Note: the PDK is modified. The flow below ran on IHP SG13G2 with a modified .lib file, in which the cells' delays, pin capacitances and power were randomly rescaled. The results are therefore not those of the original IHP SG13G2. The other PDK files (.lef, .gds, wire RC) are unchanged.

`src/rtl/ext_pkg.sv`:
```
// Shared types for the operand-extension stage:
// mode encoding, skid-buffer states and width helper.
package ext_pkg;

  typedef enum logic [2:0] {
    ZERO = 3'd0,
    SIGN = 3'd1,
    HIGH = 3'd2,
    LB   = 3'd3,
    LBU  = 3'd4,
    LH   = 3'd5,
    LHU  = 3'd6,
    LW   = 3'd7
  } ext_mode_e;

  typedef enum logic [1:0] {
    EMPTY = 2'd0,
    ONE   = 2'd1,
    TWO   = 2'd2
  } buf_state_e;

  function automatic int off_w(input int data_w);
    return $clog2(data_w / 8);
  endfunction

endpackage

```
`src/rtl/ext_stage_if.sv`:
```
// Valid/ready bundle between the producer, the extension
// stage and its consumer.
interface ext_stage_if
  import ext_pkg::*;
#(
  parameter int DATA_W = 32,
  parameter int TAG_W  = 5
) ();

  localparam int OFF_W = off_w(DATA_W);

  logic              in_valid;
  logic              in_ready;
  logic [DATA_W-1:0] din;
  ext_mode_e         mode;
  logic [OFF_W-1:0]  off;
  logic [TAG_W-1:0]  tag_in;
  logic              out_valid;
  logic              out_ready;
  logic [DATA_W-1:0] dout;
  logic [TAG_W-1:0]  tag_out;
  logic              err_out;

  modport master (
    output in_valid, din, mode, off, tag_in,
    output out_ready,
    input  in_ready, out_valid, dout,
    input  tag_out, err_out
  );

  modport slave (
    input  in_valid, din, mode, off, tag_in,
    input  out_ready,
    output in_ready, out_valid, dout,
    output tag_out, err_out
  );

endinterface

```
`src/rtl/ext_core.sv`:
```
// Combinational immediate / load-data extender:
// mode and byte offset in, extended word and misalign flag out.
module ext_core
  import ext_pkg::*;
#(
  parameter int DATA_W = 32,
  parameter int IMM_W  = 16,
  parameter int OFF_W  = off_w(DATA_W)
) (
  input  logic [DATA_W-1:0] din,
  input  ext_mode_e         mode,
  input  logic [OFF_W-1:0]  off,
  output logic [DATA_W-1:0] data,
  output logic              err
);

  logic [IMM_W-1:0]  imm;
  logic [OFF_W+2:0]  bidx;
  logic [OFF_W+2:0]  hidx;
  logic [7:0]        byte_v;
  logic [15:0]       half_v;

  assign imm  = din[IMM_W-1:0];
  assign bidx = {off, 3'b000};
  // halfword index drops off[0]; misalignment is flagged, not fixed
  assign hidx = {off[OFF_W-1:1], 4'b0000};
  assign byte_v = din[bidx +: 8];
  assign half_v = din[hidx +: 16];

  always_comb begin
    data = '0;
    err  = 1'b0;
    unique case (mode)
      ZERO: data = {{(DATA_W-IMM_W){1'b0}}, imm};
      SIGN: data = {{(DATA_W-IMM_W){imm[IMM_W-1]}}, imm};
      HIGH: data = {imm, {(DATA_W-IMM_W){1'b0}}};
      LB:   data = {{(DATA_W-8){byte_v[7]}}, byte_v};
      LBU:  data = {{(DATA_W-8){1'b0}}, byte_v};
      LH: begin
        data = {{(DATA_W-16){half_v[15]}}, half_v};
        err  = off[0];
      end
      LHU: begin
        data = {{(DATA_W-16){1'b0}}, half_v};
        err  = off[0];
      end
      LW: begin
        data = din;
        err  = (off != '0);
      end
      default: begin
        data = '0;
        err  = 1'b0;
      end
    endcase
  end

endmodule

```
`src/rtl/ext_stage.sv`:
```
// Registered extension stage: extender on the input side feeding
// a 2-entry skid buffer with valid/ready on both ends.
module ext_stage
  import ext_pkg::*;
#(
  parameter int DATA_W = 32,
  parameter int IMM_W  = 16,
  parameter int TAG_W  = 5
) (
  input  logic        clk,
  input  logic        reset_n,
  input  logic        flush,
  ext_stage_if.slave  bus
);

  localparam int BW = DATA_W + TAG_W + 1;

  buf_state_e        state;
  buf_state_e        state_n;
  logic [DATA_W-1:0] core_data;
  logic              core_err;
  logic [BW-1:0]     beat;
  logic [BW-1:0]     out_q;
  logic [BW-1:0]     skid_q;
  logic              acc;
  logic              cons;
  logic              ld_out;
  logic              ld_skid;
  logic              mv_skid;

  ext_core #(
    .DATA_W (DATA_W),
    .IMM_W  (IMM_W)
  ) u_core (
    .din  (bus.din),
    .mode (bus.mode),
    .off  (bus.off),
    .data (core_data),
    .err  (core_err)
  );

  assign beat = {core_data, bus.tag_in, core_err};

  assign bus.in_ready  = (state != TWO);
  assign bus.out_valid = (state != EMPTY);
  assign bus.dout      = out_q[BW-1 -: DATA_W];
  assign bus.tag_out   = out_q[TAG_W:1];
  assign bus.err_out   = out_q[0];

  assign acc  = bus.in_valid && bus.in_ready;
  assign cons = bus.out_valid && bus.out_ready;

  always_ff @(posedge clk) begin
    if (!reset_n) state <= EMPTY;
    else          state <= state_n;
  end

  always_comb begin
    state_n = state;
    ld_out  = 1'b0;
    ld_skid = 1'b0;
    mv_skid = 1'b0;
    if (flush) begin
      state_n = EMPTY;
    end else begin
      unique case (state)
        EMPTY: begin
          if (acc) begin
            state_n = ONE;
            ld_out  = 1'b1;
          end
        end
        ONE: begin
          if (acc && cons) begin
            ld_out = 1'b1;
          end else if (acc) begin
            state_n = TWO;
            ld_skid = 1'b1;
          end else if (cons) begin
            state_n = EMPTY;
          end
        end
        TWO: begin
          if (cons) begin
            state_n = ONE;
            mv_skid = 1'b1;
          end
        end
        default: state_n = EMPTY;
      endcase
    end
  end

  always_ff @(posedge clk) begin
    if (!reset_n || flush) out_q <= '0;
    else if (ld_out)       out_q <= beat;
    else if (mv_skid)      out_q <= skid_q;
  end

  always_ff @(posedge clk) begin
    if (reset_n && ld_skid) skid_q <= beat;
  end

endmodule

```
`src/flat_wrapper.sv`:
```
// flat-port wrapper written by rule: the top's interface ports become plain ports
module ext_stage_flat import ext_pkg::*;
#(
  parameter int DATA_W = 32,
  parameter int IMM_W  = 16,
  parameter int TAG_W  = 5
)
  (clk, reset_n, flush, bus_in_valid, bus_din, bus_mode, bus_off, bus_tag_in, bus_out_ready, bus_in_ready, bus_out_valid, bus_dout, bus_tag_out, bus_err_out);
  ext_stage_if #(.DATA_W(DATA_W), .TAG_W(TAG_W)) bus_i ();
  input  logic clk;
  input  logic reset_n;
  input  logic flush;
  input wire logic [$bits(bus_i.in_valid)-1:0] bus_in_valid;
  input wire logic [$bits(bus_i.din)-1:0] bus_din;
  input wire logic [$bits(bus_i.mode)-1:0] bus_mode;
  input wire logic [$bits(bus_i.off)-1:0] bus_off;
  input wire logic [$bits(bus_i.tag_in)-1:0] bus_tag_in;
  input wire logic [$bits(bus_i.out_ready)-1:0] bus_out_ready;
  output wire logic [$bits(bus_i.in_ready)-1:0] bus_in_ready;
  output wire logic [$bits(bus_i.out_valid)-1:0] bus_out_valid;
  output wire logic [$bits(bus_i.dout)-1:0] bus_dout;
  output wire logic [$bits(bus_i.tag_out)-1:0] bus_tag_out;
  output wire logic [$bits(bus_i.err_out)-1:0] bus_err_out;
  assign bus_i.in_valid = bus_in_valid;
  assign bus_i.din = bus_din;
  assign bus_i.mode = bus_mode;
  assign bus_i.off = bus_off;
  assign bus_i.tag_in = bus_tag_in;
  assign bus_i.out_ready = bus_out_ready;
  assign bus_in_ready = bus_i.in_ready;
  assign bus_out_valid = bus_i.out_valid;
  assign bus_dout = bus_i.dout;
  assign bus_tag_out = bus_i.tag_out;
  assign bus_err_out = bus_i.err_out;
  ext_stage #(.DATA_W(DATA_W), .IMM_W(IMM_W), .TAG_W(TAG_W)) u_core (.clk(clk), .reset_n(reset_n), .flush(flush), .bus(bus_i));
endmodule
```
`config.mk`:
```
export PLATFORM = ihp-sg13g2
export DESIGN_NAME = ext_stage_flat
export DESIGN_NICKNAME = d
export VERILOG_FILES = /design/src/rtl/ext_pkg.sv /design/src/rtl/ext_stage_if.sv /design/src/rtl/ext_core.sv /design/src/rtl/ext_stage.sv /design/src/flat_wrapper.sv
export SDC_FILE = /design/constraint.sdc
export NUM_CORES = 1
export LEC_CHECK = 0
export BUFFER_PORTS_ARGS = -buffer_cell sg13g2_buf_2
export CAP_MARGIN = 25
export CORE_UTILIZATION = 40
export CTS_BUF_LIST = sg13g2_buf_8
export CTS_CLUSTER_DIAMETER = 150
export DETAILED_ROUTE_END_ITERATION = 12
export LIB_FILES = /design/modified/sg13g2_stdcell_typ_1p20V_25C.lib
export PLACE_DENSITY_LB_ADDON = 0.12
export SLEW_MARGIN = 20
export SYNTH_ARGS = -nofsm -noshare
export SYNTH_HDL_FRONTEND = slang
export SYNTH_SLANG_ARGS = --single-unit
```
`constraint.sdc`:
```
create_clock -name clk -period 1.07 [get_ports clk]
set_input_delay 0.0535 -clock clk [delete_from_list [all_inputs] [get_ports clk]]
set_output_delay 0.0535 -clock clk [all_outputs]
set_load 0.02 [all_outputs]
```
`ihp-sg13g2_excerpts/config.mk`:
```
# From ihp-sg13g2/config.mk (excerpt)
# A value set with ?= is a default, which the design's own settings replace.
export DONT_USE_CELLS += \
sg13g2_lgcp_1 \
sg13g2_sighold \
sg13g2_slgcp_1 \
sg13g2_dfrbp_2
export IO_PLACER_V ?= Metal2
export IO_PLACER_H ?= Metal3
export CORE_MARGIN ?= 17.5
export PLACE_DENSITY ?= 0.65
export MIN_ROUTING_LAYER    ?= Metal2
export MAX_ROUTING_LAYER    ?= Metal5
```
`ihp-sg13g2_excerpts/tech.lef`:
```
# From ihp-sg13g2/lef/sg13g2_tech.lef (excerpt)
LAYER Metal2
  TYPE ROUTING ;
  DIRECTION VERTICAL ;
  PITCH 0.48 ;
  WIDTH 0.20 ;
END Metal2
LAYER Metal3
  TYPE ROUTING ;
  DIRECTION HORIZONTAL ;
  PITCH 0.42 ;
  WIDTH 0.20 ;
END Metal3
LAYER Metal4
  TYPE ROUTING ;
  DIRECTION VERTICAL ;
  PITCH 0.48 ;
  WIDTH 0.20 ;
END Metal4
LAYER Metal5
  TYPE ROUTING ;
  DIRECTION HORIZONTAL ;
  PITCH 0.42 ;
  WIDTH 0.20 ;
END Metal5
# From ihp-sg13g2/lef/sg13g2_stdcell.lef (excerpt)
SITE CoreSite
  CLASS CORE ;
  SIZE 0.48 BY 3.78 ;
END CoreSite
```
`ihp-sg13g2_excerpts/setRC.tcl`:
```
# From ihp-sg13g2/setRC.tcl (excerpt)
# Resistance in kohm and capacitance in pF, per um of wire. Final timing uses extracted values instead.
set_layer_rc -layer Metal2 -resistance 2.53519E-03 -capacitance 1.69121E-04
set_layer_rc -layer Metal3 -resistance 1.54329E-03 -capacitance 1.82832E-04
set_layer_rc -layer Metal4 -resistance 6.31424E-04 -capacitance 1.66454E-04
set_layer_rc -layer Metal5 -resistance 6.84051E-04 -capacitance 8.57431E-05
set_wire_rc -signal -resistance 2.07259E-03 -capacitance 1.73072E-04
set_wire_rc -clock -resistance 2.48603E-03 -capacitance 1.44812E-04
```
`ihp-sg13g2_excerpts/modified/cells.lib`:
```
/* modified .lib (not the original values) */
/* Excerpt of the modified library that the flow read. Cells: for some kinds of gate, the type with
   the most instances after synthesis of the first run. It also covers part of the worst setup path
   after layout of the first run. Some of that path's arcs have their delay table, with only the
   index points near the path's slews and loads. Of an arc's conditions, only those that set its
   delay on the path are kept. Further tables are examples, with their first few index points only.
   Everything else is left out. */
/* /design/modified/sg13g2_stdcell_typ_1p20V_25C.lib (modified) */
library (sg13g2_stdcell_typ_1p20V_25C) {
  delay_model : table_lookup;
  capacitive_load_unit (1,pf);
  leakage_power_unit : "1pW";
  time_unit : "1ns";
  voltage_unit : "1V";
  nom_voltage : 1.2;
  power_lut_template (POWER_7x7ds1) {
    variable_1 : input_transition_time;
    variable_2 : total_output_net_capacitance;
  }
  lu_table_template (TIMING_DELAY_7x7ds1) {
    variable_1 : input_net_transition;
    variable_2 : total_output_net_capacitance;
  }
  power_lut_template (passive_POWER_7x1ds1) {
    variable_1 : input_transition_time;
  }
  cell (sg13g2_a221oi_1) {
    area : 14.5152;
    pin (Y) {
      direction : "output";
      function : "!((A1*A2)+(B1*B2)+C1)";
      timing () {
        related_pin : "B1";
        timing_sense : negative_unate;
        timing_type : combinational;
        when : "(A1 * !A2 * B2 * !C1)";
        cell_rise (TIMING_DELAY_7x7ds1) {
          index_1 ("0.0186, 0.0966");
          index_2 ("0.001, 0.0234, 0.039");
          values ( \
            "0.0916182, 0.284383, 0.416436", \
            "0.117221, 0.312912, 0.445538" \
          );
        }
      }
    }
    pin (A1) {
      direction : "input";
      capacitance : 0.0024919;
    }
    pin (A2) {
      direction : "input";
      capacitance : 0.00252207;
    }
    pin (B1) {
      direction : "input";
      capacitance : 0.00245661;
    }
    pin (B2) {
      direction : "input";
      capacitance : 0.0025373;
    }
    pin (C1) {
      direction : "input";
      capacitance : 0.00239896;
    }
  }
  cell (sg13g2_a22oi_1) {
    area : 10.8486;
    cell_leakage_power : 122.201;
    pin (Y) {
      direction : "output";
      function : "!((A1*A2)+(B1*B2))";
      internal_power () {
        related_pin : "B2";
        rise_power (POWER_7x7ds1) {
          index_1 ("0.0186, 0.0966");
          index_2 ("0.001, 0.0234");
          values ( \
            "0.00219724, 0.00240472", \
            "0.00197239, 0.00221272" \
          );
        }
      }
    }
    pin (A1) {
      direction : "input";
      capacitance : 0.00260703;
    }
    pin (A2) {
      direction : "input";
      capacitance : 0.00260038;
    }
    pin (B1) {
      direction : "input";
      capacitance : 0.00255181;
    }
    pin (B2) {
      direction : "input";
      capacitance : 0.00253293;
    }
  }
  cell (sg13g2_and2_1) {
    area : 9.072;
    cell_leakage_power : 161.004;
    pin (X) {
      direction : "output";
      function : "(A*B)";
      timing () {
        related_pin : "A";
        timing_sense : positive_unate;
        timing_type : combinational;
        cell_rise (TIMING_DELAY_7x7ds1) {
          index_1 ("0.0186, 0.0966");
          index_2 ("0.001, 0.0234");
          values ( \
            "0.0563529, 0.11482", \
            "0.0837141, 0.143008" \
          );
        }
      }
    }
    pin (A) {
      direction : "input";
      capacitance : 0.00167809;
    }
    pin (B) {
      direction : "input";
      capacitance : 0.00167384;
    }
  }
  cell (sg13g2_buf_1) {
    area : 7.2576;
    cell_leakage_power : 115.833;
    pin (X) {
      direction : "output";
      function : "A";
      timing () {
        related_pin : "A";
        timing_sense : positive_unate;
        timing_type : combinational;
        cell_rise (TIMING_DELAY_7x7ds1) {
          index_1 ("0.0186, 0.0966");
          index_2 ("0.0234, 0.039");
          values ( \
            "0.0784142, 0.108046", \
            "0.101475, 0.131155" \
          );
        }
      }
    }
    pin (A) {
      direction : "input";
      capacitance : 0.00187861;
    }
  }
  cell (sg13g2_buf_4) {
    area : 14.5152;
    pin (X) {
      direction : "output";
      function : "A";
      timing () {
        related_pin : "A";
        timing_sense : positive_unate;
        timing_type : combinational;
        cell_rise (TIMING_DELAY_7x7ds1) {
          index_1 ("0.0186, 0.0966");
          index_2 ("0.001, 0.0936, 0.156");
          values ( \
            "0.0481866, 0.099601, 0.129536", \
            "0.0765422, 0.128761, 0.15854" \
          );
        }
      }
    }
    pin (A) {
      direction : "input";
      capacitance : 0.00307278;
    }
  }
  cell (sg13g2_dfrbpq_1) {
    area : 48.9888;
    cell_leakage_power : 576.883;
    pin (Q) {
      direction : "output";
      function : "IQ";
    }
    pin (CLK) {
      direction : "input";
      capacitance : 0.00238192;
      internal_power () {
        rise_power (passive_POWER_7x1ds1) {
          index_1 ("0.0186, 0.0966, 0.174");
          values ( \
            "0.0101631, 0.00980766, 0.00983195" \
          );
        }
      }
    }
    pin (D) {
      direction : "input";
      capacitance : 0.00122087;
    }
    pin (RESET_B) {
      direction : "input";
      capacitance : 0.00437453;
    }
    ff (IQ,IQN) {
      clear : "RESET_B'";
      clocked_on : "CLK";
      next_state : "D";
    }
  }
  cell (sg13g2_dfrbpq_2) {
    area : 50.8032;
    pin (Q) {
      direction : "output";
      function : "IQ";
      timing () {
        related_pin : "CLK";
        timing_sense : non_unate;
        timing_type : rising_edge;
        cell_fall (TIMING_DELAY_7x7ds1) {
          index_1 ("0.0186, 0.0966");
          index_2 ("0.001, 0.0468");
          values ( \
            "0.170132, 0.233752", \
            "0.20846, 0.272007" \
          );
        }
      }
    }
    pin (CLK) {
      direction : "input";
      capacitance : 0.00238999;
    }
    pin (D) {
      direction : "input";
      capacitance : 0.00122402;
    }
    pin (RESET_B) {
      direction : "input";
      capacitance : 0.00441242;
    }
    ff (IQ,IQN) {
      clear : "RESET_B'";
      clocked_on : "CLK";
      next_state : "D";
    }
  }
  cell (sg13g2_inv_1) {
    area : 5.4432;
    cell_leakage_power : 62.3732;
    pin (Y) {
      direction : "output";
      function : "!(A)";
      timing () {
        related_pin : "A";
        timing_sense : negative_unate;
        timing_type : combinational;
        cell_rise (TIMING_DELAY_7x7ds1) {
          index_1 ("0.0186, 0.0966");
          index_2 ("0.001, 0.0234");
          values ( \
            "0.0195365, 0.0806521", \
            "0.0378417, 0.12101" \
          );
        }
      }
    }
    pin (A) {
      direction : "input";
      capacitance : 0.00255203;
    }
  }
  cell (sg13g2_mux2_1) {
    area : 18.144;
    cell_leakage_power : 337.484;
    pin (X) {
      direction : "output";
      function : "(!S*A0)+(S*A1)";
      timing () {
        related_pin : "A0";
        timing_sense : positive_unate;
        timing_type : combinational;
        cell_rise (TIMING_DELAY_7x7ds1) {
          index_1 ("0.0186, 0.0966");
          index_2 ("0.001, 0.0234, 0.039");
          values ( \
            "0.0583219, 0.110455, 0.143224", \
            "0.0845385, 0.136917, 0.169757" \
          );
        }
      }
      internal_power () {
        related_pin : "S";
        rise_power (POWER_7x7ds1) {
          index_1 ("0.0186, 0.0966");
          index_2 ("0.001, 0.0234");
          values ( \
            "0.00698911, 0.00728217", \
            "0.00691878, 0.00719698" \
          );
        }
      }
    }
    pin (A0) {
      direction : "input";
      capacitance : 0.00183516;
    }
    pin (A1) {
      direction : "input";
      capacitance : 0.00190384;
    }
    pin (S) {
      direction : "input";
      capacitance : 0.0033332;
    }
  }
  cell (sg13g2_nand2b_1) {
    area : 9.072;
    cell_leakage_power : 110.611;
    pin (Y) {
      direction : "output";
      function : "!(!A_N*B)";
    }
    pin (A_N) {
      direction : "input";
      capacitance : 0.00179374;
    }
    pin (B) {
      direction : "input";
      capacitance : 0.0024203;
    }
  }
  cell (sg13g2_nand2b_2) {
    area : 14.5152;
    pin (Y) {
      direction : "output";
      function : "!(!A_N*B)";
      timing () {
        related_pin : "A_N";
        timing_sense : positive_unate;
        timing_type : combinational;
        cell_fall (TIMING_DELAY_7x7ds1) {
          index_1 ("0.0186, 0.0966");
          index_2 ("0.001, 0.0468");
          values ( \
            "0.103583, 0.231527", \
            "0.150536, 0.278756" \
          );
        }
      }
    }
    pin (A_N) {
      direction : "input";
      capacitance : 0.00175974;
    }
    pin (B) {
      direction : "input";
      capacitance : 0.00449253;
    }
  }
  cell (sg13g2_nor2_1) {
    area : 7.2576;
    cell_leakage_power : 79.6066;
    pin (Y) {
      direction : "output";
      function : "!(A+B)";
      timing () {
        related_pin : "B";
        timing_sense : negative_unate;
        timing_type : combinational;
        cell_fall (TIMING_DELAY_7x7ds1) {
          index_1 ("0.0186, 0.0966");
          index_2 ("0.001, 0.0234");
          values ( \
            "0.0223775, 0.0752154", \
            "0.0440604, 0.122177" \
          );
        }
      }
    }
    pin (A) {
      direction : "input";
      capacitance : 0.00270621;
    }
    pin (B) {
      direction : "input";
      capacitance : 0.00259796;
    }
  }
  cell (sg13g2_nor3_1) {
    area : 9.072;
    pin (Y) {
      direction : "output";
      function : "!(A+B+C)";
      timing () {
        related_pin : "B";
        timing_sense : negative_unate;
        timing_type : combinational;
        cell_rise (TIMING_DELAY_7x7ds1) {
          index_1 ("0.0186, 0.0966");
          index_2 ("0.001, 0.0234");
          values ( \
            "0.0727554, 0.275568", \
            "0.0984126, 0.304872" \
          );
        }
      }
    }
    pin (A) {
      direction : "input";
      capacitance : 0.00267977;
    }
    pin (B) {
      direction : "input";
      capacitance : 0.00268981;
    }
    pin (C) {
      direction : "input";
      capacitance : 0.0025799;
    }
  }
  cell (sg13g2_o21ai_1) {
    area : 9.072;
    cell_leakage_power : 115.242;
    pin (Y) {
      direction : "output";
      function : "!((A1+A2)*B1)";
      timing () {
        related_pin : "A1";
        timing_sense : negative_unate;
        timing_type : combinational;
        cell_rise (TIMING_DELAY_7x7ds1) {
          index_1 ("0.0186, 0.0966");
          index_2 ("0.001, 0.0234, 0.039");
          values ( \
            "0.0447838, 0.14983, 0.221759", \
            "0.0638834, 0.171541, 0.24366" \
          );
        }
      }
    }
    pin (A1) {
      direction : "input";
      capacitance : 0.00286582;
    }
    pin (A2) {
      direction : "input";
      capacitance : 0.00283951;
    }
    pin (B1) {
      direction : "input";
      capacitance : 0.00272819;
    }
  }
  cell (sg13g2_or2_1) {
    area : 9.072;
    cell_leakage_power : 82.7244;
    pin (X) {
      direction : "output";
      function : "(A+B)";
      timing () {
        related_pin : "A";
        timing_sense : positive_unate;
        timing_type : combinational;
        cell_rise (TIMING_DELAY_7x7ds1) {
          index_1 ("0.0186, 0.0966");
          index_2 ("0.001, 0.0234");
          values ( \
            "0.0462207, 0.10032", \
            "0.0766949, 0.131223" \
          );
        }
      }
    }
    pin (A) {
      direction : "input";
      capacitance : 0.00222187;
    }
    pin (B) {
      direction : "input";
      capacitance : 0.00206741;
    }
  }
  cell (sg13g2_tiehi) {
    area : 7.2576;
    cell_leakage_power : 37.1623;
    pin (L_HI) {
      direction : "output";
      function : "1";
    }
  }
}
```
Results with the modified .lib:
======== The excerpt's cells in the synthesized netlist of the first run ========
instances and area
  cell type                      number  area of all instances (sq um)
  dfrbpq_1                       78      3821.1
  nor2_1                         71      515.3
  a22oi_1                        49      531.6
  o21ai_1                        46      417.3
  mux2_1                         35      635.0
  inv_1                          26      141.5
  buf_1                          24      174.2
  a221oi_1                       22      319.3
  nand2b_1                       14      127.0
  nor3_1                         8       72.6
  buf_4                          5       72.6
  and2_1                         4       36.3
  nand2b_2                       2       29.0
  or2_1                          1       9.1
  tiehi                          1       7.3
  types not in the excerpt (14)  99      1099.5
  total                          485     8008.7

======== Slew, load and delay along the final worst setup path of the first run ========
Loads are pin plus wire capacitance. Wire resistance can move a delay away from a plain table lookup.
start of the path
  path kind ............................... reg-to-reg
  launch clock arrival .................... 0.1333 ns
arc by arc
  cell type  pins      edges         input wire delay (ns)  input slew (ns)  fanout  load (pF)  cell delay (ns)
  dfrbpq_2   CLK to Q  rise to fall  0.0000                 0.0172           5       0.0166     0.1910
  nand2b_2   A_N to Y  fall to fall  0.0002                 0.0390           4       0.0167     0.1596
  nor3_1     B to Y    fall to rise  0.0001                 0.0767           1       0.0037     0.1164
  buf_4      A to X    rise to rise  0.0000                 0.0924           7       0.0410     0.0970
  buf_1      A to X    rise to rise  0.0003                 0.0391           8       0.0292     0.0954
  nor2_1     B to Y    rise to fall  0.0003                 0.0850           1       0.0032     0.0482
  a221oi_1   B1 to Y   fall to rise  0.0000                 0.0306           1       0.0040     0.1211
at the end point
  arrival time ............................ 0.9630 ns
  data required time ...................... 1.0567 ns
  slack ................................... 0.0937 ns

Results with the modified .lib:
==> impl_metrics.csv, run 1 <==
group,metric,value,unit
routing,routed_wirelength,17.86,mm
yosys,synth_top_cell_by_area,"sg13g2_dfrbpq_1",
placement,pre_cts_slack,45.36,ps
finish,area_growth,23.71,%
timing,timing.final.hold_violations,0,
yosys,synth_top_cell_area_share,0.4771,
clock_network,insertion_delay,140,ps
yosys,syn_area_per_cell,16.52,sq um
routing,post-route-drc-count,0,
clock_network,cts_inserted_buffers,17,
timing,period_utilization_post_route,0.9124,
routing,postRouteAntennaNets,0,
routing,route.detailed.wl_per_inst,25.51,um
global_route,antenna_found_initial,0,
timing,fin_setup_tns,0,ps
yosys,synth.distinct_cells,29,
placement,port-buffer-count,86,
clock_network,clk_root_buffer_cell,"sg13g2_buf_8",
clock_network,numClockSinks,78,
yosys,yosys_warnings,1,
flow_run,max_cap_viol_count,0,
finish,post_route_cells_drive_above_1_share,0.1814,
finish,finalInstanceArea,0.009910,sq mm
clock_network,worst_setup_hold_path_clk_slew,20,ps
clock_network,cts_tree,"built",
setup_path,worstPathArrival,960,ps
yosys,synth_ff_type,"sg13g2_dfrbpq_1",
global_route,grt_first_pass_wirelength,27.66,mm
min_path,min_path_type,"primary input to register",
outcome,violations_in_the_final_reports,"fanout limit",
yosys,mappedNetlistArea,0.008011,sq mm
setup_path,critical_path.max_fanout,8,
yosys,synth-seq-area-share,0.4771,
timing,grt_setup_unrepaired,"yes",
floorplan,floorplan.rows,37,
timing,pins_over_their_fanout_limit,1,
global_route,global_route.usage.total,0.07810,
clock_network,cts_htree_levels,4,
floorplan,core_area,0.01974,sq mm
placement,placed_wire_length_estimate_after_detailed_placement,14.52,mm
pwr,p_per_area,663.1,mW/mm^2
timing,timing.max_slew.rel_slack,0.9057,
timing,period_minus_slack,976.3,ps
timing,achievable_frequency,1024,MHz
routing,drt-initial-drc-count,171,
finish,antenna_cells,0,
setup_path,critPathRequiredTime,1060,ps
yosys,postSynthCellCount,485,
routing,dr.pass1.iters,4,
yosys,synth.top_cells.by_area,"sg13g2_dfrbpq_1 48%, sg13g2_mux2_1 7.9%, sg13g2_a22oi_1 6.6%",
timing,worst_pin_slew,236.5,ps
floorplan,tap-cell-count,0,
floorplan,floorplan.initialDensity,0.4059,
timing,slew_violations,0,
outcome,status,"finished, violations left",
pwr,max-vdd-ir-drop,11.56,mV
placement,postPlaceCellArea,0.009460,sq mm
yosys,postSynthRegisterBits,78,
placement,place_congestion,0.5760,
setup_path,sort_of_element_at_the_start_of_the_critical_path,"register",
setup_path,endpoint_kind,"register",
timing,skew,2.471,ps
timing,setup-violations-final,0,
timing,final.setup.worst_slack,93.72,ps
floorplan,dieHeight,176.5,um
routing,via_count,4050,
floorplan,die_width,176.5,um
pwr,leakage,0.4640,uW
global_route,grt_start_max_net_pins,17,
finish,final_nets,747,
finish,final_cell_mix,"101 x sg13g2_buf_2, 78 x sg13g2_tiehi, 77 x sg13g2_dfrbpq_1, 71 x sg13g2_nor2_1, 64 x sg13g2_buf_1",
global_route,grt_overflow_total,0,
global_route,grt_pass1_vias,4225,
floorplan,num_io_pins,87,
clock_network,max-clock-path-buffers,2,
finish,leading_cell_type_in_the_layout_fill_and_taps_excluded,"sg13g2_buf_2",
floorplan,die_area,0.03116,sq mm
routing,avgViaCountPerCell,5.786,
setup_path,worst-setup-path-type,"register to register",
## sequential cells by signal, summed over array words and instances (netlist names)
signal and count:
u_core.state 2, u_core.out_q 38, u_core.skid_q 38
## report_power, final
part	internal, uW	switching (uW)	total [uW]
clock network	1070	675	1750
logic	310	424	734
registers	4000	85.8	4090
total	5390	1180	6570
## metal layers
metal,wire (um),share of wire,track usage,vias to the layer above
Metal3,7984,0.45,0.1258,65
Metal1,-,-,-,2141
Metal4,397,0.022,0.001453,0
Metal5,0,0,0,-
Metal2,9476,0.53,0.1923,1844
## path summary, 6_finish.rpt
kind	startpoint	to	slack, ps	cells after the start
setup / recovery	u_core.state[1]	u_core.out_q[7]	90	6
hold / removal	bus_tag_in[0]	u_core.skid_q[1]	70	2
setup reg to reg	u_core.state[1]	u_core.out_q[7]	90	6
hold reg to reg	u_core.skid_q[0]	u_core.skid_q[0]	280	2
## cell families after synthesis
group                  share of synthesized area
AO/OA/AOI/OAI                             0.2247
AND/OR/NAND/NOR                           0.1362
flip-flops                                0.4771
buffers and inverters                    0.07703
multiplexers                             0.08405
other                                  0.0009062
## timing repair
action	in CTS	in global routing
resized for setup	0	7
endpoints found under the hold margin	0	0
setup buffers	0	2
hold buffers	0	0
endpoints found under the setup margin	0	30
## final cells by class
| class | instances | area (sq um) |
|---|---|---|
| Clock buffer | 17 | 401.0 |
| Clock inverter | 2 | 10.89 |
| Fill cell | 1237 | 9827 |
| Inverter | 26 | 141.5 |
| Multi-Input combinational cell | 333 | 3573 |
| Sequential cell | 78 | 3823 |
| Tie cell | 78 | 566.1 |
| Timing Repair Buffer | 166 | 1395 |
## worst max-delay path, cell delays in order (launching register included)
cell,delay [ps]
sg13g2_dfrbpq_2,190
sg13g2_nand2b_2,160
sg13g2_nor3_1,120
sg13g2_buf_4,100
sg13g2_buf_1,100
sg13g2_nor2_1,50
sg13g2_a221oi_1,120
## cell usage after synthesis (13+ instances only)
| cell | instances |
|---|---|
| sg13g2_a221oi_1 | 22 |
| sg13g2_nand2b_1 | 14 |
| sg13g2_a22oi_1 | 49 |
| sg13g2_a21oi_1 | 19 |
| sg13g2_mux2_1 | 35 |
| sg13g2_buf_1 | 24 |
| sg13g2_a21o_1 | 26 |
| sg13g2_nand3_1 | 13 |
| sg13g2_buf_2 | 15 |
| sg13g2_nor2_1 | 71 |
| sg13g2_o21ai_1 | 46 |
| sg13g2_inv_1 | 26 |
| sg13g2_dfrbpq_1 | 78 |
## per-stage QoR
stage / util / total power [uW] / instances / hold WS (ps)
6_report: 0.5021 / 6571 / 700 / 69.80
3_3_place_gp: 0.4793 / 4819 / 679 / 206.4
2_1_floorplan: - / 4554 / 562 / 160.0
5_1_grt: 0.5021 / 6845 / 700 / 52.05
3_5_place_dp: 0.4793 / 4837 / 679 / 207.0
4_1_cts: 0.5002 / 6615 / 698 / 59.81
No activity file was read; power rests on OpenSTA's default activity.
==> run 2: changes to the inputs <==
Settings changed: PLACE_DENSITY from default to 0.68, PLACE_DENSITY_LB_ADDON 0.12 to default.
Results with the modified .lib:
==> impl_metrics.csv, run 2 (synthesized netlist as in run 1, its figures left out) <==
group,metric,value,unit
outcome,status,"finished, violations left",
outcome,violations_in_the_final_reports,"fanout limit",
pwr,power_report.internal_total,5383,uW
timing,grt_setup_unrepaired,"no",
timing,achievable_frequency,989.2,MHz
timing,pins_over_their_fanout_limit,1,
finish,multi_input_comb_area,0.003582,sq mm
min_path,min_path_type,"primary input to register",
finish,post_route_cells_drive_above_1_share,0.1804,
min_path,worst_hold_path_ep,"u_core.skid_q[3]",
flow_run,max_cap_viol_count,0,
pwr,power_frac_comb,0.112,
pwr,power.total,6581,uW
pwr,sw_frac_of_total,0.1820,
timing,worst_pin_slew,276.9,ps
clock_network,max-clock-path-buffers,2,
routing,dr.pass1.iters,4,
pwr,switch_pwr,1198,uW
finish,fillerInstances,1143,
routing,wl_metal3,8.136,mm
clock_network,numClockSinks,78,
floorplan,die_area,0.03116,sq mm
routing,post-route-drc-count,0,
setup_path,sort_of_element_at_the_start_of_the_critical_path,"primary input",
finish,area_growth,23.10,%
pwr,power.share.sequential,0.622,
finish,top_regs,"u_core.out_q (38), u_core.skid_q (38), u_core.state (2)",
pwr,power.share.clock,0.266,
routing,detail_route.wirelength.metal2,9.128,mm
setup_path,endpoint_kind,"register",
timing,slew_violations,0,
floorplan,die_width,176.5,um
setup_path,ff2ff_path_depth,7,
finish,antenna_cells,0,
timing,final.setup.worst_slack,59.10,ps
routing,drt-initial-drc-count,235,
global_route,grt_first_pass_wirelength,27.61,mm
placement,place_congestion,0.5614,
finish,leading_cell_type_in_the_layout_fill_and_taps_excluded,"sg13g2_buf_2",
clock_network,cts_tree,"built",
timing,period_utilization_post_route,0.9448,
routing,metal4_wl_post_dr,890,um
clock_network,insertion_delay,140,ps
setup_path,buffers_inverters_on_critical_path,3,
pwr,p_per_area,667.3,mW/mm^2
setup_path,regToRegStartpoint,"u_core.state[1]",
finish,seq_area,0.003823,sq mm
floorplan,floorplan.initialDensity,0.4059,
timing,period_minus_slack,1011,ps
floorplan,core_area,0.01974,sq mm
setup_path,setup.reg_to_reg.worst_slack,60,ps
setup_path,cpMaxStageDelayCell,"sg13g2_a22oi_1",
setup_path,worst-setup-path-type,"primary input to register",
placement,placed_wire_length_estimate_after_detailed_placement,14.80,mm
global_route,grt_start_max_net_pins,17,
pwr,max-vdd-ir-drop,8.428,mV
global_route,global_route.usage.total,0.07797,
placement,pre_cts_slack,-29.02,ps
global_route,antenna_found_initial,0,
clock_network,clk_root_buffer_cell,"sg13g2_buf_8",
setup_path,crit_path_max_delay_family,"compound AO/OA/AOI/OAI gates",
setup_path,worstReg2RegEnd,"u_core.out_q[9]",
setup_path,worstPathArrival,1000,ps
setup_path,critPathRequiredTime,1060,ps
min_path,hold_start,"bus_tag_in[2]",
routing,via_count,4138,
floorplan,dieHeight,176.5,um
setup_path,worstPathCellList,"buf_2, buf_2, buf_1, and2_1, a22oi_1, nor2_1, a221oi_1, a221oi_1",
clock_network,cts_inserted_buffers,17,
finish,final_cell_mix,"97 x sg13g2_buf_2, 78 x sg13g2_tiehi, 77 x sg13g2_dfrbpq_1, 71 x sg13g2_nor2_1, 61 x sg13g2_buf_1",
routing,avgViaCountPerCell,5.971,
global_route,grt_pass1_vias,4158,
clock_network,cts_htree_levels,4,
timing,setup-violations-final,0,
floorplan,num_io_pins,87,
setup_path,critical_path.max_fanout,8,
pwr,leakage,0.4776,uW
global_route,grt_overflow_total,0,
routing,route.detailed.wl_per_inst,26.21,um
floorplan,floorplan.rows,37,
min_path,hold_depth,2,
setup_path,crit_path_max_incr_delay,210,ps
placement,port-buffer-count,86,
routing,routed_wirelength,18.16,mm
timing,skew,7.086,ps
routing,postRouteAntennaNets,0,
timing,timing.max_slew.rel_slack,0.8896,
floorplan,tap-cell-count,0,
timing,timing.final.hold_violations,0,
finish,final_nets,740,
clock_network,worst_setup_hold_path_clk_slew,20,ps
-- run 2: changes by cell type in the layout (fill, tap and decap cells not counted), sizes merged --
| cell | delta |
|---|---|
| buf | -7 |
-- run 2: per-stage QoR --
step                setup TNS (ps)  utilization  hold WS [ps]  cell area (sq um)  instances
floorplan                        0            -         160.0               8569        562
global placement                 0       0.4765         208.9               9404        671
detailed placement          -42.09       0.4765         208.8               9404        671
CTS                              0       0.4973         57.34               9816        690
global route                     0       0.4996         43.61               9861        693
finish                           0       0.4996         71.31               9861        693
-- run 2: layer usage --
| metal | part of all wire | GRT usage |
|---|---|---|
| Metal2 | 0.50 | 0.1939 |
| Metal3 | 0.45 | 0.1238 |
| Metal4 | 0.049 | 0.001890 |
| Metal5 | 0.00044 | 0 |
-- run 2: worst reg2reg max path, delay by kind of cell, from the launching register on --
kind	cells	stage delay, ps
buffers and inverters	3	240
AO/OA/AOI/OAI	1	130
AND/OR/NAND/NOR	3	290
flip-flops	1	200
-- run 2: worst max path at each step --
stage / start / end / slack [ps] / depth (start not counted)
after detailed placement: bus_mode[2] / u_core.out_q[7] / -30 / 8
after global placement: bus_mode[1] / u_core.out_q[21] / 30 / 8
after floorplan: u_core.state[0] / u_core.out_q[14] / 150 / 7
after global routing: u_core.state[1] / u_core.out_q[24] / 7 / 7
final: bus_mode[2] / u_core.out_q[7] / 60 / 8
after CTS: u_core.state[1] / u_core.out_q[9] / 30 / 6
-- run 2: power groups by stage --
stage / Combinational, uW / Sequential (uW) / Clock, uW
after floorplan: 445 / 4110 / 0
after global placement: 701 / 4110 / 0
after detailed placement: 720 / 4120 / 0
after CTS: 724 / 4100 / 1800
after global routing: 826 / 4120 / 1910
final: 737 / 4100 / 1750
-- run 2: timing repair --
action,in CTS,in global routing
hold buffers,0,0
endpoints found under the setup margin,0,47
resized for setup,0,5
setup buffers,0,3
endpoints found under the hold margin,0,0
-- run 2: final cells by class --
| class | instances | share of cell area |
|---|---|---|
| multi-input cells | 333 | 0.3632 |
| tie cells | 78 | 0.05741 |
| clock inverters | 2 | 0.001104 |
| flip-flops and latches | 78 | 0.3877 |
| inverters | 26 | 0.01435 |
| clock buffers | 17 | 0.04066 |
| repair buffers | 159 | 0.1356 |
